$ cat config.mk
export PLATFORM = asap7
export DESIGN_NAME = iterative_divider_flat
export DESIGN_NICKNAME = d
export VERILOG_FILES = /design/src/rtl/iterative_divider_if.sv /design/src/rtl/iterative_divider.sv /design/src/flat_wrapper.sv
export SDC_FILE = /design/constraint.sdc
export NUM_CORES = 1
export LEC_CHECK = 0
export ABC_AREA = 1
export BUFFER_PORTS_ARGS = -buffer_cell BUFx2_ASAP7_75t_R
export CELL_PAD_IN_SITES_DETAIL_PLACEMENT = 0
export CELL_PAD_IN_SITES_GLOBAL_PLACEMENT = 1
export CORE_ASPECT_RATIO = 0.8
export CORE_MARGIN = 0.5
export CORE_UTILIZATION = 50
export CORNER = BC
export DETAILED_ROUTE_END_ITERATION = 6
export HOLD_SLACK_MARGIN = 5.0
export MAX_ROUTING_LAYER = M5
export PLACE_DENSITY = 0.85
export SLEW_MARGIN = 20
export SYNTH_ARGS = -nofsm -noshare
export SYNTH_HDL_FRONTEND = slang
export SYNTH_SLANG_ARGS = --single-unit
$ cat constraint.sdc
# times in ps, capacitances in fF
create_clock -name clk_i -period 465 [get_ports clk_i]
set_input_delay 69.75 -clock clk_i [delete_from_list [all_inputs] [get_ports clk_i]]
set_output_delay 69.75 -clock clk_i [all_outputs]
set_load 0.5 [all_outputs]
$ cat src/rtl/iterative_divider_if.sv
// Shared types and request/response interface for iterative_divider.
//   iterative_divider_pkg : XLEN default width, div_ops_e opcodes, fu_state_e occupancy.
//   iterative_divider_if  : groups the issue-side request (valid_i, operation_i,
//                           dividend_i, divisor_i, clear_i) and the writeback-side
//                           response (fu_state_o, result_o, valid_o, divide_by_zero_o).
//     master : issue logic / testbench side (drives the *_i signals)
//     slave  : divider side (drives the *_o signals)

package iterative_divider_pkg;
    parameter int unsigned XLEN = 32;

    typedef enum logic [1:0] {
        DIV_  = 2'd0,
        DIVU_ = 2'd1,
        REM_  = 2'd2,
        REMU_ = 2'd3
    } div_ops_e;

    typedef enum logic {
        FREE = 1'b0,
        BUSY = 1'b1
    } fu_state_e;
endpackage

interface iterative_divider_if #(
    parameter int unsigned WIDTH = iterative_divider_pkg::XLEN
);
    import iterative_divider_pkg::*;

    logic             valid_i;
    div_ops_e         operation_i;
    logic [WIDTH-1:0] dividend_i;
    logic [WIDTH-1:0] divisor_i;
    logic             clear_i;
    fu_state_e        fu_state_o;
    logic [WIDTH-1:0] result_o;
    logic             valid_o;
    logic             divide_by_zero_o;

    modport master (
        output valid_i, operation_i, dividend_i, divisor_i, clear_i,
        input  fu_state_o, result_o, valid_o, divide_by_zero_o
    );

    modport slave (
        input  valid_i, operation_i, dividend_i, divisor_i, clear_i,
        output fu_state_o, result_o, valid_o, divide_by_zero_o
    );
endinterface

$ cat src/rtl/iterative_divider.sv
// Multi-cycle restoring radix-2 integer divider with RV32M DIV/DIVU/REM/REMU
// semantics at any WIDTH >= 2.
// Ports:
//   clk_i   : clock, rising edge
//   rst_n_i : asynchronous active-low reset
//   bus     : iterative_divider_if.slave (request in, FREE/BUSY + registered result out)
// Optional build macro: DIV_EARLY_OUT_EN -- PREP jumps straight to DONE for
// divide-by-zero, overflow and |dividend| < |divisor|.

module iterative_divider
    import iterative_divider_pkg::*;
#(
    parameter int unsigned WIDTH = XLEN
) (
    input  logic              clk_i,
    input  logic              rst_n_i,
    iterative_divider_if.slave bus
);

    localparam int unsigned      CW       = $clog2(WIDTH) + 1;
    localparam logic [WIDTH-1:0] MOST_NEG = {1'b1, {(WIDTH-1){1'b0}}};

    typedef enum logic [1:0] {IDLE, PREP, DIVIDE, DONE} state_e;

    state_e           state_q, state_d;
    div_ops_e         op_q;
    logic [WIDTH-1:0] dividend_q, divisor_q;
    logic [WIDTH:0]   dvd_q, b_mag_q;
    logic [WIDTH-1:0] quot_q, rem_q;
    logic             q_neg_q, r_neg_q, div0_q, ovf_q;
    logic [CW-1:0]    cnt_q;
    logic [WIDTH-1:0] result_q;
    logic             valid_q, dz_q;

    logic             accept, is_signed, is_rem, div0, ovf, early, ge;
    logic [WIDTH:0]   a_ext, b_ext, a_mag, b_mag, trial;
    logic [WIDTH-1:0] q_fix, r_fix, res;

    // Operand preparation works on the latched operands (PREP state).
    always_comb begin
        accept    = (state_q == IDLE) && bus.valid_i && !bus.clear_i;
        is_signed = (op_q == DIV_) || (op_q == REM_);
        is_rem    = (op_q == REM_) || (op_q == REMU_);
        a_ext     = {is_signed & dividend_q[WIDTH-1], dividend_q};
        b_ext     = {is_signed & divisor_q[WIDTH-1], divisor_q};
        a_mag     = a_ext[WIDTH] ? -a_ext : a_ext;
        b_mag     = b_ext[WIDTH] ? -b_ext : b_ext;
        div0      = (divisor_q == '0);
        ovf       = is_signed && (dividend_q == MOST_NEG) && (divisor_q == '1);
`ifdef DIV_EARLY_OUT_EN
        early     = div0 || ovf || (a_mag < b_mag);
`else
        early     = 1'b0;
`endif
    end

    // One restoring step: bring in the next dividend bit (MSB first, picked by
    // the down-counter) and subtract the divisor if it fits.
    always_comb begin
        trial = {rem_q, 1'(dvd_q >> cnt_q)};
        ge    = (trial >= b_mag_q);
    end

    // Sign fix-up and forced special-case results.
    always_comb begin
        q_fix = q_neg_q ? -quot_q : quot_q;
        r_fix = r_neg_q ? -rem_q : rem_q;
        if (div0_q) begin
            q_fix = '1;
            r_fix = dividend_q;
        end else if (ovf_q) begin
            q_fix = dividend_q;
            r_fix = '0;
        end
        res = is_rem ? r_fix : q_fix;
    end

    always_comb begin
        state_d = state_q;
        unique case (state_q)
            IDLE:    if (accept) state_d = PREP;
            PREP:    state_d = early ? DONE : DIVIDE;
            DIVIDE:  if (cnt_q == '0) state_d = DONE;
            DONE:    state_d = IDLE;
            default: state_d = IDLE;
        endcase
        if (bus.clear_i) state_d = IDLE;
    end

    always_ff @(posedge clk_i or negedge rst_n_i) begin
        if (!rst_n_i) state_q <= IDLE;
        else          state_q <= state_d;
    end

    always_ff @(posedge clk_i or negedge rst_n_i) begin
        if (!rst_n_i) begin
            op_q       <= DIV_;
            dividend_q <= '0;
            divisor_q  <= '0;
            dvd_q      <= '0;
            b_mag_q    <= '0;
            quot_q     <= '0;
            rem_q      <= '0;
            q_neg_q    <= 1'b0;
            r_neg_q    <= 1'b0;
            div0_q     <= 1'b0;
            ovf_q      <= 1'b0;
            cnt_q      <= '0;
            result_q   <= '0;
            valid_q    <= 1'b0;
            dz_q       <= 1'b0;
        end else begin
            valid_q <= 1'b0;
            if (accept) begin
                op_q       <= bus.operation_i;
                dividend_q <= bus.dividend_i;
                divisor_q  <= bus.divisor_i;
            end
            if (state_q == PREP) begin
                dvd_q   <= a_mag;
                b_mag_q <= b_mag;
                q_neg_q <= is_signed & (dividend_q[WIDTH-1] ^ divisor_q[WIDTH-1]);
                r_neg_q <= is_signed & dividend_q[WIDTH-1];
                div0_q  <= div0;
                ovf_q   <= ovf;
                cnt_q   <= CW'(WIDTH - 1);
                quot_q  <= '0;
                // Early-out for |a| < |b| leaves the dividend as the remainder.
                rem_q   <= early ? WIDTH'(a_mag) : '0;
            end
            if (state_q == DIVIDE) begin
                rem_q  <= ge ? WIDTH'(trial - b_mag_q) : WIDTH'(trial);
                quot_q <= {quot_q[WIDTH-2:0], ge};
                if (cnt_q != '0) cnt_q <= cnt_q - 1'b1;
            end
            if ((state_q == DONE) && !bus.clear_i) begin
                result_q <= res;
                dz_q     <= div0_q;
                valid_q  <= 1'b1;
            end
        end
    end

    assign bus.fu_state_o       = (state_q == IDLE) ? FREE : BUSY;
    assign bus.result_o         = result_q;
    assign bus.valid_o          = valid_q;
    assign bus.divide_by_zero_o = dz_q;

endmodule

$ cat src/flat_wrapper.sv
// flat-port wrapper written by rule: the top's interface ports become plain ports
module iterative_divider_flat import iterative_divider_pkg::*;
#(
    parameter int unsigned WIDTH = XLEN
)
  (clk_i, rst_n_i, bus_valid_i, bus_operation_i, bus_dividend_i, bus_divisor_i, bus_clear_i, bus_fu_state_o, bus_result_o, bus_valid_o, bus_divide_by_zero_o);
  iterative_divider_if #(.WIDTH(WIDTH)) bus_i ();
  input  logic clk_i;
  input  logic rst_n_i;
  input wire logic [$bits(bus_i.valid_i)-1:0] bus_valid_i;
  input wire logic [$bits(bus_i.operation_i)-1:0] bus_operation_i;
  input wire logic [$bits(bus_i.dividend_i)-1:0] bus_dividend_i;
  input wire logic [$bits(bus_i.divisor_i)-1:0] bus_divisor_i;
  input wire logic [$bits(bus_i.clear_i)-1:0] bus_clear_i;
  output wire logic [$bits(bus_i.fu_state_o)-1:0] bus_fu_state_o;
  output wire logic [$bits(bus_i.result_o)-1:0] bus_result_o;
  output wire logic [$bits(bus_i.valid_o)-1:0] bus_valid_o;
  output wire logic [$bits(bus_i.divide_by_zero_o)-1:0] bus_divide_by_zero_o;
  assign bus_i.valid_i = bus_valid_i;
  assign bus_i.operation_i = bus_operation_i;
  assign bus_i.dividend_i = bus_dividend_i;
  assign bus_i.divisor_i = bus_divisor_i;
  assign bus_i.clear_i = bus_clear_i;
  assign bus_fu_state_o = bus_i.fu_state_o;
  assign bus_result_o = bus_i.result_o;
  assign bus_valid_o = bus_i.valid_o;
  assign bus_divide_by_zero_o = bus_i.divide_by_zero_o;
  iterative_divider #(.WIDTH(WIDTH)) u_core (.clk_i(clk_i), .rst_n_i(rst_n_i), .bus(bus_i));
endmodule
==> summary.txt, run 1 <==
maximum root-to-sink buffer count - 3
GR Util All Layers - 17.06%
H-Tree Depth - 1
CORE AREA - 528.6 sq um
Max VDD drop - 5.809 mV
CP Buf/Inv Count - 2
CTS Hold Bufs - 0
Top FF cell, synth - DFFASRHQNx1
CTS buffer count - 15
I/O Buffers - 104
die width - 26.82 um
Pleak - 164.4 nW
total setup buffers inserted after CTS - 0
worst reg2reg path endpoint - u_core.rem_q[22]
YS warnings - 1
Avg WL per Cell - 2.448 um
R2R Setup Slk - 31 ps
area growth from synthesis to layout - 9.504%
share of cells above drive strength 1 - 24.05%
placed insts - 2564
period utilization - 93.28%
DR iter-0 viols - 461
synth top area cells - DFFASRHQNx1, AO21x1, NAND2x1
GP Congestion - 0.6552
largest area contributor in the netlist - DFFASRHQNx1
crit path cell chain - BUFx6f, AND2x2, INVx1, NAND2x1, AOI21x1, OAI21x1, AOI21x1, OAI21x1, NAND2x1, FAx1, NOR2x1, OA21x2, AND2x2, OA22x2, NAND3x1, NAND2x1, AO21x1, XOR2x2, NOR2x1, OAI21x1
Mapped Cells - 2108
slowest CP cell - DFFASRHQNx1
CP max stage delay - 72 ps
DRC viols - 0
Worst Setup SP - u_core.cnt_q[0]
DP Area - 284.9 sq um
critical path class - flop to flop
hold crit path type - input port to flop
routed wire length - 6.349 mm
final worst slack - 31.24 ps
CTS Sinks - 240
post-route minimum period - 433.8 ps
via density per instance - 7.578
Max Cap Violations - 0
Fin Setup TNS - 0 ps
Synth cell types - 41
hold slack - 14.15 ps
total power - 5.112 mW
FP Rows - 76
Die Area - 581.0 sq um
Crit path max-delay family - compound AO/OA/AOI/OAI gates
Congestion Overflow GR - 0
global-route wire length before repair - 9.713 mm
Syn Area/Cell - 0.1266 sq um
fin area - 292.1 sq um
Worst EP arrival - 482 ps
Fmax - 2305 MHz
Routed Antenna Nets - 0
largest net degree at the start of global routing - 106
Initial Utilization - 50.47%
crit path launch type - flop
CTS tree - done
power density over the cells - 17500 mW/mm^2
Max Slew Vio Count - 0
CTS resizes - 0
later-pin clock latency in the skew report - 68 ps
Post-DP HPWL - 4.860 mm
top-area cell type share of the netlist area - 34.10%
FF-to-FF Start - u_core.cnt_q[0]
Slew @ Worst Pin - 173.6 ps
Critical Path RT - 514 ps
Setup Skew - 7.374 ps
share of flip-flops with an asynchronous set or reset - 100.0%
final core occ - 55.27%
Slew headroom - 45.75%
Non-Filler Instances - 2594
CTS clk-pin slew, worst paths - 17 ps
Root Buffer - BUFx8
ant diodes - 0
drt first pass iters - 6
final hold violations - 0
RSZ-0062 raised after global routing - no
status - complete, no violations
Die Ht - 21.66 um
hold path startpoint - bus_clear_i
hold depth - 2
CP max FO - 20
crit path capture type - flop
synthesis-stage register bit count - 240
Seq/Total Area, Yosys - 34.10%
Final nets - 2465
Place WS - 44.51 ps
via count - 19660
IO Count - 105
Hold Path Sink - u_core.state_q[1]
setup violators final - 0
Post-Synthesis Cell Area - 266.8 sq um
vias in the first global route - 17610
cell depth of the worst flop-to-flop path - 20
## flip-flops by register name, summed over array words and instances (netlist names), 6 cells and up
name	flops
u_core.dvd_q	32
u_core.rem_q	32
u_core.quot_q	32
u_core.cnt_q	6
u_core.b_mag_q	32
u_core.bus.result_o	32
u_core.dividend_q	32
u_core.divisor_q	32
## synthesized netlist by cell type (all sizes together) (14+ instances only)
| library cell | number |
|---|---|
| AO21 | 278 |
| DFFASRHQN | 240 |
| INV | 239 |
| NAND2 | 213 |
| NOR2 | 180 |
| AND2 | 145 |
| OAI21 | 134 |
| OA21 | 118 |
| BUF | 104 |
| AOI21 | 97 |
| XOR2 | 83 |
| AND3 | 76 |
| XNOR2 | 36 |
| AO22 | 35 |
| OR4 | 23 |
| AND4 | 15 |
| OA211 | 14 |
## layout make-up
cell class | instances | area [sq um]
Inverter | 239 | 10.56
Timing Repair Buffer | 134 | 11.27
Tie cell | 240 | 10.50
Sequential cell | 240 | 90.98
Tap cell | 191 | 5.570
Clock buffer | 21 | 5.380
Clock inverter | 5 | 0.7582
Fill cell | 2910 | 236.4
Multi-Input combinational cell | 1524 | 157.1
## how the worst max path moves through the flow
stage	end	slack, ps	cells past startpoint
global placement	u_core.rem_q[22]	49	20
detailed placement	u_core.rem_q[22]	45	20
CTS	u_core.rem_q[22]	36	20
finish	u_core.rem_q[22]	31	20
global route	u_core.rem_q[22]	13	20
floorplan	u_core.rem_q[22]	97	21
## power by group
| group | switching, mW | internal [mW] |
|---|---|---|
| sequential | 0.356 | 1.03 |
| combinational | 1.64 | 1.46 |
| clock | 0.300 | 0.330 |
| total | 2.30 | 2.81 |
## per-layer routing
| metal | routed length, um | part of all wire, % | track usage, % |
|---|---|---|---|
| M6 | 0 | 0 | - |
| M7 | 0 | 0 | - |
| M3 | 2901 | 46 | 24.52 |
| M5 | 105 | 1.7 | 1.511 |
| M2 | 2580 | 41 | 34.65 |
| M4 | 761 | 12 | 3.712 |
## cell usage in the layout (no fill, tap or decap), types with 35 or more instances in the layout
master	instances
OA21x2	118
AO21x1	278
NAND2x1	213
BUFx2	104
AO22x1	35
XOR2x2	83
AND3x1	76
DFFASRHQNx1	240
NOR2x1	175
AOI21x1	97
XNOR2x2	36
OAI21x1	134
TIEHIx1	240
AND2x2	145
INVx1	235
## cells by family after synthesis
kind of cell / synth area share, %
other cells: 0.01640
simple gates: 23.38
compound gates: 28.09
fa+ha+maj: 0.2241
xor+xnor: 7.154
buf+inv: 7.034
flops: 34.10
Note: power is estimated with default switching activity, not from simulation.
==> run 2, diff against run 1 <==
CTS_BUF_LIST = BUFx8_ASAP7_75t_R   (was unset)
CTS_CLUSTER_DIAMETER = 15   (was unset)
PLACE_DENSITY = unset   (was 0.85)
PLACE_DENSITY_LB_ADDON = 0.1   (was unset)
==> run 2 against run 1 <==
  * Flip-flop and latch count is the same
  * Via count up 1.2%
  * Total power grew 0.50%
  * Critical path depth shrank 1
  * First-iteration DRC count decreased by 0.43%
  * Critical path type unchanged
==> summary.txt, run 2 (synthesis gave the netlist of run 1 again) <==
Die Ht - 21.66 um (unchanged)
Post-DP HPWL - 4.961 mm (+2.1%)
crit path launch type - flop
Crit path max-delay family - compound AO/OA/AOI/OAI gates
Critical Path RT - 516 ps (+2 ps)
Max VDD drop - 4.658 mV (-20%)
sequential power share - 27.1% (about the same)
Fmax - 2365 MHz (+2.6%)
critical path class - flop to flop
most common cell after layout, fill and taps aside - AO21x1
CTS tree - done
Cell Int Power - 2.842 mW (+1.0%)
global-route wire length before repair - 9.789 mm (+0.78%)
crit path cell chain - BUFx3, AND2x2, INVx1, NAND2x1, AOI21x1, OAI21x1, AOI21x1, OAI21x1, NAND2x1, FAx1, NOR2x1, OA21x2, AO21x1, AO21x1, AO21x1, AO21x1, XNOR2x2, NOR2x1, OAI21x1
share of cells above drive strength 1 - 24.50% (+0.45 points)
commonest cells after routing, fill and taps aside - AO21x1, INVx1, DFFASRHQNx1, TIEHIx1, NAND2x1
vias in the first global route - 17340 (-1.6%)
placed insts - 2564 (unchanged)
Slew @ Worst Pin - 221.5 ps (+47.92 ps)
later-pin clock latency in the skew report - 68 ps (about the same)
switching share of total power - 44.69% (-0.29 points)
CP Buf/Inv Count - 2 (unchanged)
CTS resizes - 0 (unchanged)
net load switching power - 2.296 mW (-0.14%)
Avg WL per Cell - 2.493 um (+1.9%)
total setup buffers inserted after CTS - 0 (unchanged)
CTS Sinks - 240 (unchanged)
DR iter-0 viols - 459 (-0.43%)
die width - 26.82 um (unchanged)
Setup Skew - 5.398 ps (-1.976 ps)
area growth from synthesis to layout - 9.619%
hold crit path type - input port to async pin
clock share of power - 12.8% (+0.5 points)
Routed Antenna Nets - 0 (unchanged)
CTS buffer count - 29 (+14)
via density per instance - 7.611 (+0.43%)
RSZ-0062 raised after global routing - no
GP Congestion - 0.6610 (+0.89%)
Place WS - 52.59 ps (+8.074 ps)
CP max stage delay - 52 ps (-19 ps)
cell mode on critical path - AO21x1
Congestion Overflow GR - 0 (unchanged)
via count - 19900 (+1.2%)
CTS Hold Bufs - 0 (unchanged)
Max Slew Vio Count - 0 (unchanged)
I/O Buffers - 104 (unchanged)
IO Count - 105 (unchanged)
CTS clk-pin slew, worst paths - 12 ps (-5 ps)
Gate power share - 60.0% (-0.6 points)
setup violators final - 0 (unchanged)
Worst EP arrival - 474 ps (-9 ps)
GR Util All Layers - 17.35% (+0.28 points)
routed wire length - 6.519 mm (+2.7%)
Initial Utilization - 50.47% (unchanged)
CP max FO - 17 (-15%)
H-Tree Depth - 1 (unchanged)
Die Area - 581.0 sq um (unchanged)
Fin Setup TNS - 0 ps (unchanged)
slowest CP cell - DFFASRHQNx1
drt first pass iters - 4 (-2)
post-route minimum period - 422.9 ps (-10.86 ps)
DRC viols - 0 (unchanged)
Non-Filler Instances - 2615 (+0.81%)
Pleak - 163.5 nW (-0.58%)
ant diodes - 0 (unchanged)
FP Rows - 76 (unchanged)
crit path capture type - flop
largest net degree at the start of global routing - 131 (+24%)
final hold violations - 0 (unchanged)
status - complete, no violations
CORE AREA - 528.6 sq um (unchanged)
power density over the cells - 17570 mW/mm^2 (+0.40%)
final worst slack - 42.10 ps (+10.86 ps)
maximum root-to-sink buffer count - 3 (unchanged)
Root Buffer - BUFx8
Slew headroom - 30.78% (-15 points)
Max Cap Violations - 0 (unchanged)
Final nets - 2476 (+0.45%)
period utilization - 90.95% (-2.3 points)
## run 2: area by class of cell
class,instances,area [sq um]
fill,3065,236.1
multi-input combinational,1524,157.1
sequential,240,90.98
timing repair buffer,131,10.57
inverter,239,10.56
tie,240,10.50
clock buffer,36,6.299
tap,191,5.570
clock inverter,14,0.8456
## run 2: final timing paths
| path | startpoint | to | slack (ps) | depth (start not counted) |
|---|---|---|---|---|
| max | u_core.cnt_q[0] | u_core.rem_q[24] | 42 | 19 |
| min | rst_n_i | u_core.divisor_q[11] | 5 | 1 |
| max reg2reg | u_core.cnt_q[0] | u_core.rem_q[24] | 42 | 19 |
| min reg2reg | u_core.bus.result_o[11] | u_core.bus.result_o[11] | 40 | 1 |
| max in group asynchronous | rst_n_i | u_core.bus.result_o[29] | 290 | 2 |
| min in group clk_i | bus_dividend_i[6] | u_core.dividend_q[6] | 15 | 2 |
## run 2: through the flow
stage | hold WS [ps] | area (sq um) | power (mW) | utilization, %
finish | 5.493 | 292.4 | 5.138 | 55.33
global route | 5.604 | 292.4 | 5.314 | 55.33
CTS | 10.69 | 292.1 | 5.122 | 55.27
detailed placement | 39.09 | 285.0 | 4.465 | 53.91
floorplan | 37.84 | 277.2 | 4.065 | -
global placement | 39.39 | 285.0 | 4.445 | 53.91
## run 2: metal layers
metal / global-route usage (%) / up-vias / wire [um]
M7: - / - / 0
M6: - / 0 / 0
M5: 1.385 / 0 / 103
M4: 2.963 / 102 / 621
M3: 25.04 / 1087 / 2959
M2: 36.02 / 11360 / 2834
M1: - / 7358 / -
## run 2: power groups by stage
stage          Clock, mW  Combinational (mW)  Sequential [mW]
2_1_floorplan          0                2.77             1.29
3_3_place_gp           0                3.04             1.40
3_5_place_dp           0                3.06             1.40
4_1_cts            0.665                3.07             1.39
5_1_grt            0.692                3.21             1.41
6_report           0.659                3.08             1.39
## run 2: worst register-to-register path: stages (launching register included)
cell	delay [ps]
DFFASRHQNx1	52
BUFx3	34
AND2x2	35
INVx1	8
NAND2x1	11
AOI21x1	10
OAI21x1	12
AOI21x1	10
OAI21x1	21
NAND2x1	18
FAx1	25
NOR2x1	17
OA21x2	24
AO21x1	24
AO21x1	22
AO21x1	23
AO21x1	19
XNOR2x2	21
NOR2x1	9
OAI21x1	14
==> run 3, diff against run 2 <==
ABC_CLOCK_PERIOD_IN_PS = 465   (was unset)
CORE_MARGIN = 1.5   (was 0.5)
==> run 3 against run 2 <==
  * Via count shrank 0.34%
  * Final cell count about the same
  * Register-to-register slack improved by 5 ps
  * Critical endpoint is now u_core.rem_q[22]
  * Largest cell class unchanged
  * First-iteration DRC count rose by 4.4%
  * Clock skew decreased by 0.17 ps
  * Largest power group unchanged
  * Critical path type unchanged
  * Setup slack better by 5.2 ps
  * Combinational power is essentially flat
  * Non-clock buffer count fell by 2
==> summary.txt, run 3 (synthesis gave the netlist of run 1 again) <==
status - complete, no violations
slowest CP cell - DFFASRHQNx1
Non-Filler Instances - 2616 (+0.038%)
Congestion Overflow GR - 0 (unchanged)
GR Util All Layers - 14.91% (-2.4 points)
routed wire length - 6.665 mm (+2.2%)
later-pin clock latency in the skew report - 68 ps (about the same)
RSZ-0062 raised after global routing - no
GP Congestion - 0.6402 (-3.1%)
Slew headroom - 46.90% (+16 points)
fin area - 292.8 sq um (+0.12%)
CTS clk-pin slew, worst paths - 12 ps (about the same)
FP Rows - 76 (unchanged)
most common cell after layout, fill and taps aside - AO21x1
Fin Setup TNS - 0 ps (unchanged)
Critical Path RT - 517 ps (about the same)
final worst slack - 47.31 ps (+5.209 ps)
CORE AREA - 529.7 sq um (+0.21%)
Fill cells - 3060 (-0.16%)
Root Buffer - BUFx8
hold slack - 14.81 ps (+9.313 ps)
Avg WL per Cell - 2.548 um (+2.2%)
DR iter-0 viols - 479 (+4.4%)
period utilization - 89.83% (-1.1 points)
Fmax - 2394 MHz (+1.2%)
wl on M2 - 2.878 mm (+1.6%)
DRC viols - 0 (unchanged)
Crit path max-delay family - compound AO/OA/AOI/OAI gates
Setup Skew - 5.229 ps (-0.1694 ps)
DP Area - 284.8 sq um (about the same)
post-route minimum period - 417.7 ps (-5.209 ps)
crit path capture type - flop
CTS Sinks - 240 (unchanged)
register area - 90.98 sq um (unchanged)
Die Ht - 23.66 um (+9.2%)
share of cells above drive strength 1 - 24.62% (+0.11 points)
Pleak - 163.5 nW (about the same)
die width - 28.82 um (+7.5%)
Max Slew Vio Count - 0 (unchanged)
CTS buffer count - 30 (+3.4%)
hold crit path type - input port to async pin
Initial Utilization - 50.37% (-0.11 points)
via density per instance - 7.582 (-0.37%)
Place WS - 54.99 ps (+2.398 ps)
Die Area - 681.9 sq um (+17%)
vias in the first global route - 17410 (+0.42%)
CTS tree - done
Slew @ Worst Pin - 169.9 ps (-51.60 ps)
I/O Buffers - 104 (unchanged)
critical path class - flop to flop
via count - 19840 (-0.34%)
DR WL M4 - 687 um (+11%)
commonest cells after routing, fill and taps aside - AO21x1, DFFASRHQNx1, TIEHIx1
wire length on M3 - 2.997 mm (+1.3%)
final core occ - 55.28% (about the same)
IO Count - 105 (unchanged)
Worst EP arrival - 470 ps (-4 ps)
power density over the cells - 17590 mW/mm^2 (+0.12%)
crit path cell chain - BUFx3, AND2x2, INVx1, NAND2x1, AOI21x1, OAI21x1, AOI21x1, OAI21x1, NAND2x1, FAx1, NOR2x1, OA21x2, AND2x2, OA22x2, NAND3x1, NAND2x1, AO21x1, XOR2x2, NOR2x1, OAI21x1
CP Buf/Inv Count - 2 (unchanged)
H-Tree Depth - 1 (unchanged)
CTS Hold Bufs - 1 (+1)
placed insts - 2561 (-0.12%)
area growth from synthesis to layout - 9.756%
largest net degree at the start of global routing - 128 (-2.3%)
ant diodes - 0 (unchanged)
total power - 5.151 mW (+0.25%)
setup violators final - 0 (unchanged)
total setup buffers inserted after CTS - 0 (unchanged)
area of the multi-input gates - 157.1 sq um (unchanged)
final hold violations - 0 (unchanged)
maximum root-to-sink buffer count - 3 (unchanged)
Max VDD drop - 4.636 mV (-0.45%)
CP max FO - 16 (-1)
drt first pass iters - 5 (+1)
crit path launch type - flop
CP max stage delay - 53 ps (about the same)
Routed Antenna Nets - 0 (unchanged)
Final nets - 2475 (-0.040%)
Max Cap Violations - 0 (unchanged)
CTS resizes - 0 (unchanged)
Post-DP HPWL - 5.084 mm (+2.5%)
global-route wire length before repair - 9.969 mm (+1.8%)
-- run 3: path summary, 6_finish.rpt --
check                                  startpoint                     end  slack [ps]  cells after the start
hold reg to reg            u_core.bus.result_o[6]  u_core.bus.result_o[6]          40                      1
min in group clk_i               bus_divisor_i[4]     u_core.divisor_q[4]          15                      2
setup / recovery                  u_core.cnt_q[0]        u_core.rem_q[22]          47                     20
hold / removal                            rst_n_i       u_core.quot_q[14]          15                      2
max in group asynchronous                 rst_n_i    u_core.divisor_q[20]         320                      3
setup reg to reg                  u_core.cnt_q[0]        u_core.rem_q[22]          47                     20
-- run 3: area by class of cell --
type,count,share of cell area [%]
Clock inverter,17,0.4382
Multi-Input combinational cell,1524,53.66
Sequential cell,240,31.07
Tie cell,240,3.585
Timing Repair Buffer,129,3.585
Clock buffer,36,2.151
Tap cell,191,1.902
Inverter,239,3.605
-- run 3: metal layers --
metal	up-vias	GRT usage (%)	share of wire, %
M1	7359	-	-
M5	0	1.204	1.5
M3	1143	21.24	45
M6	0	-	0
M4	97	3.229	10
M2	11240	30.49	43
M7	-	-	0
-- run 3: where the power goes --
part | switching (mW) | internal (mW) | leakage (nW)
logic | 1.64 | 1.45 | 130
registers | 0.357 | 1.03 | 27.1
clock network | 0.309 | 0.362 | 6.12
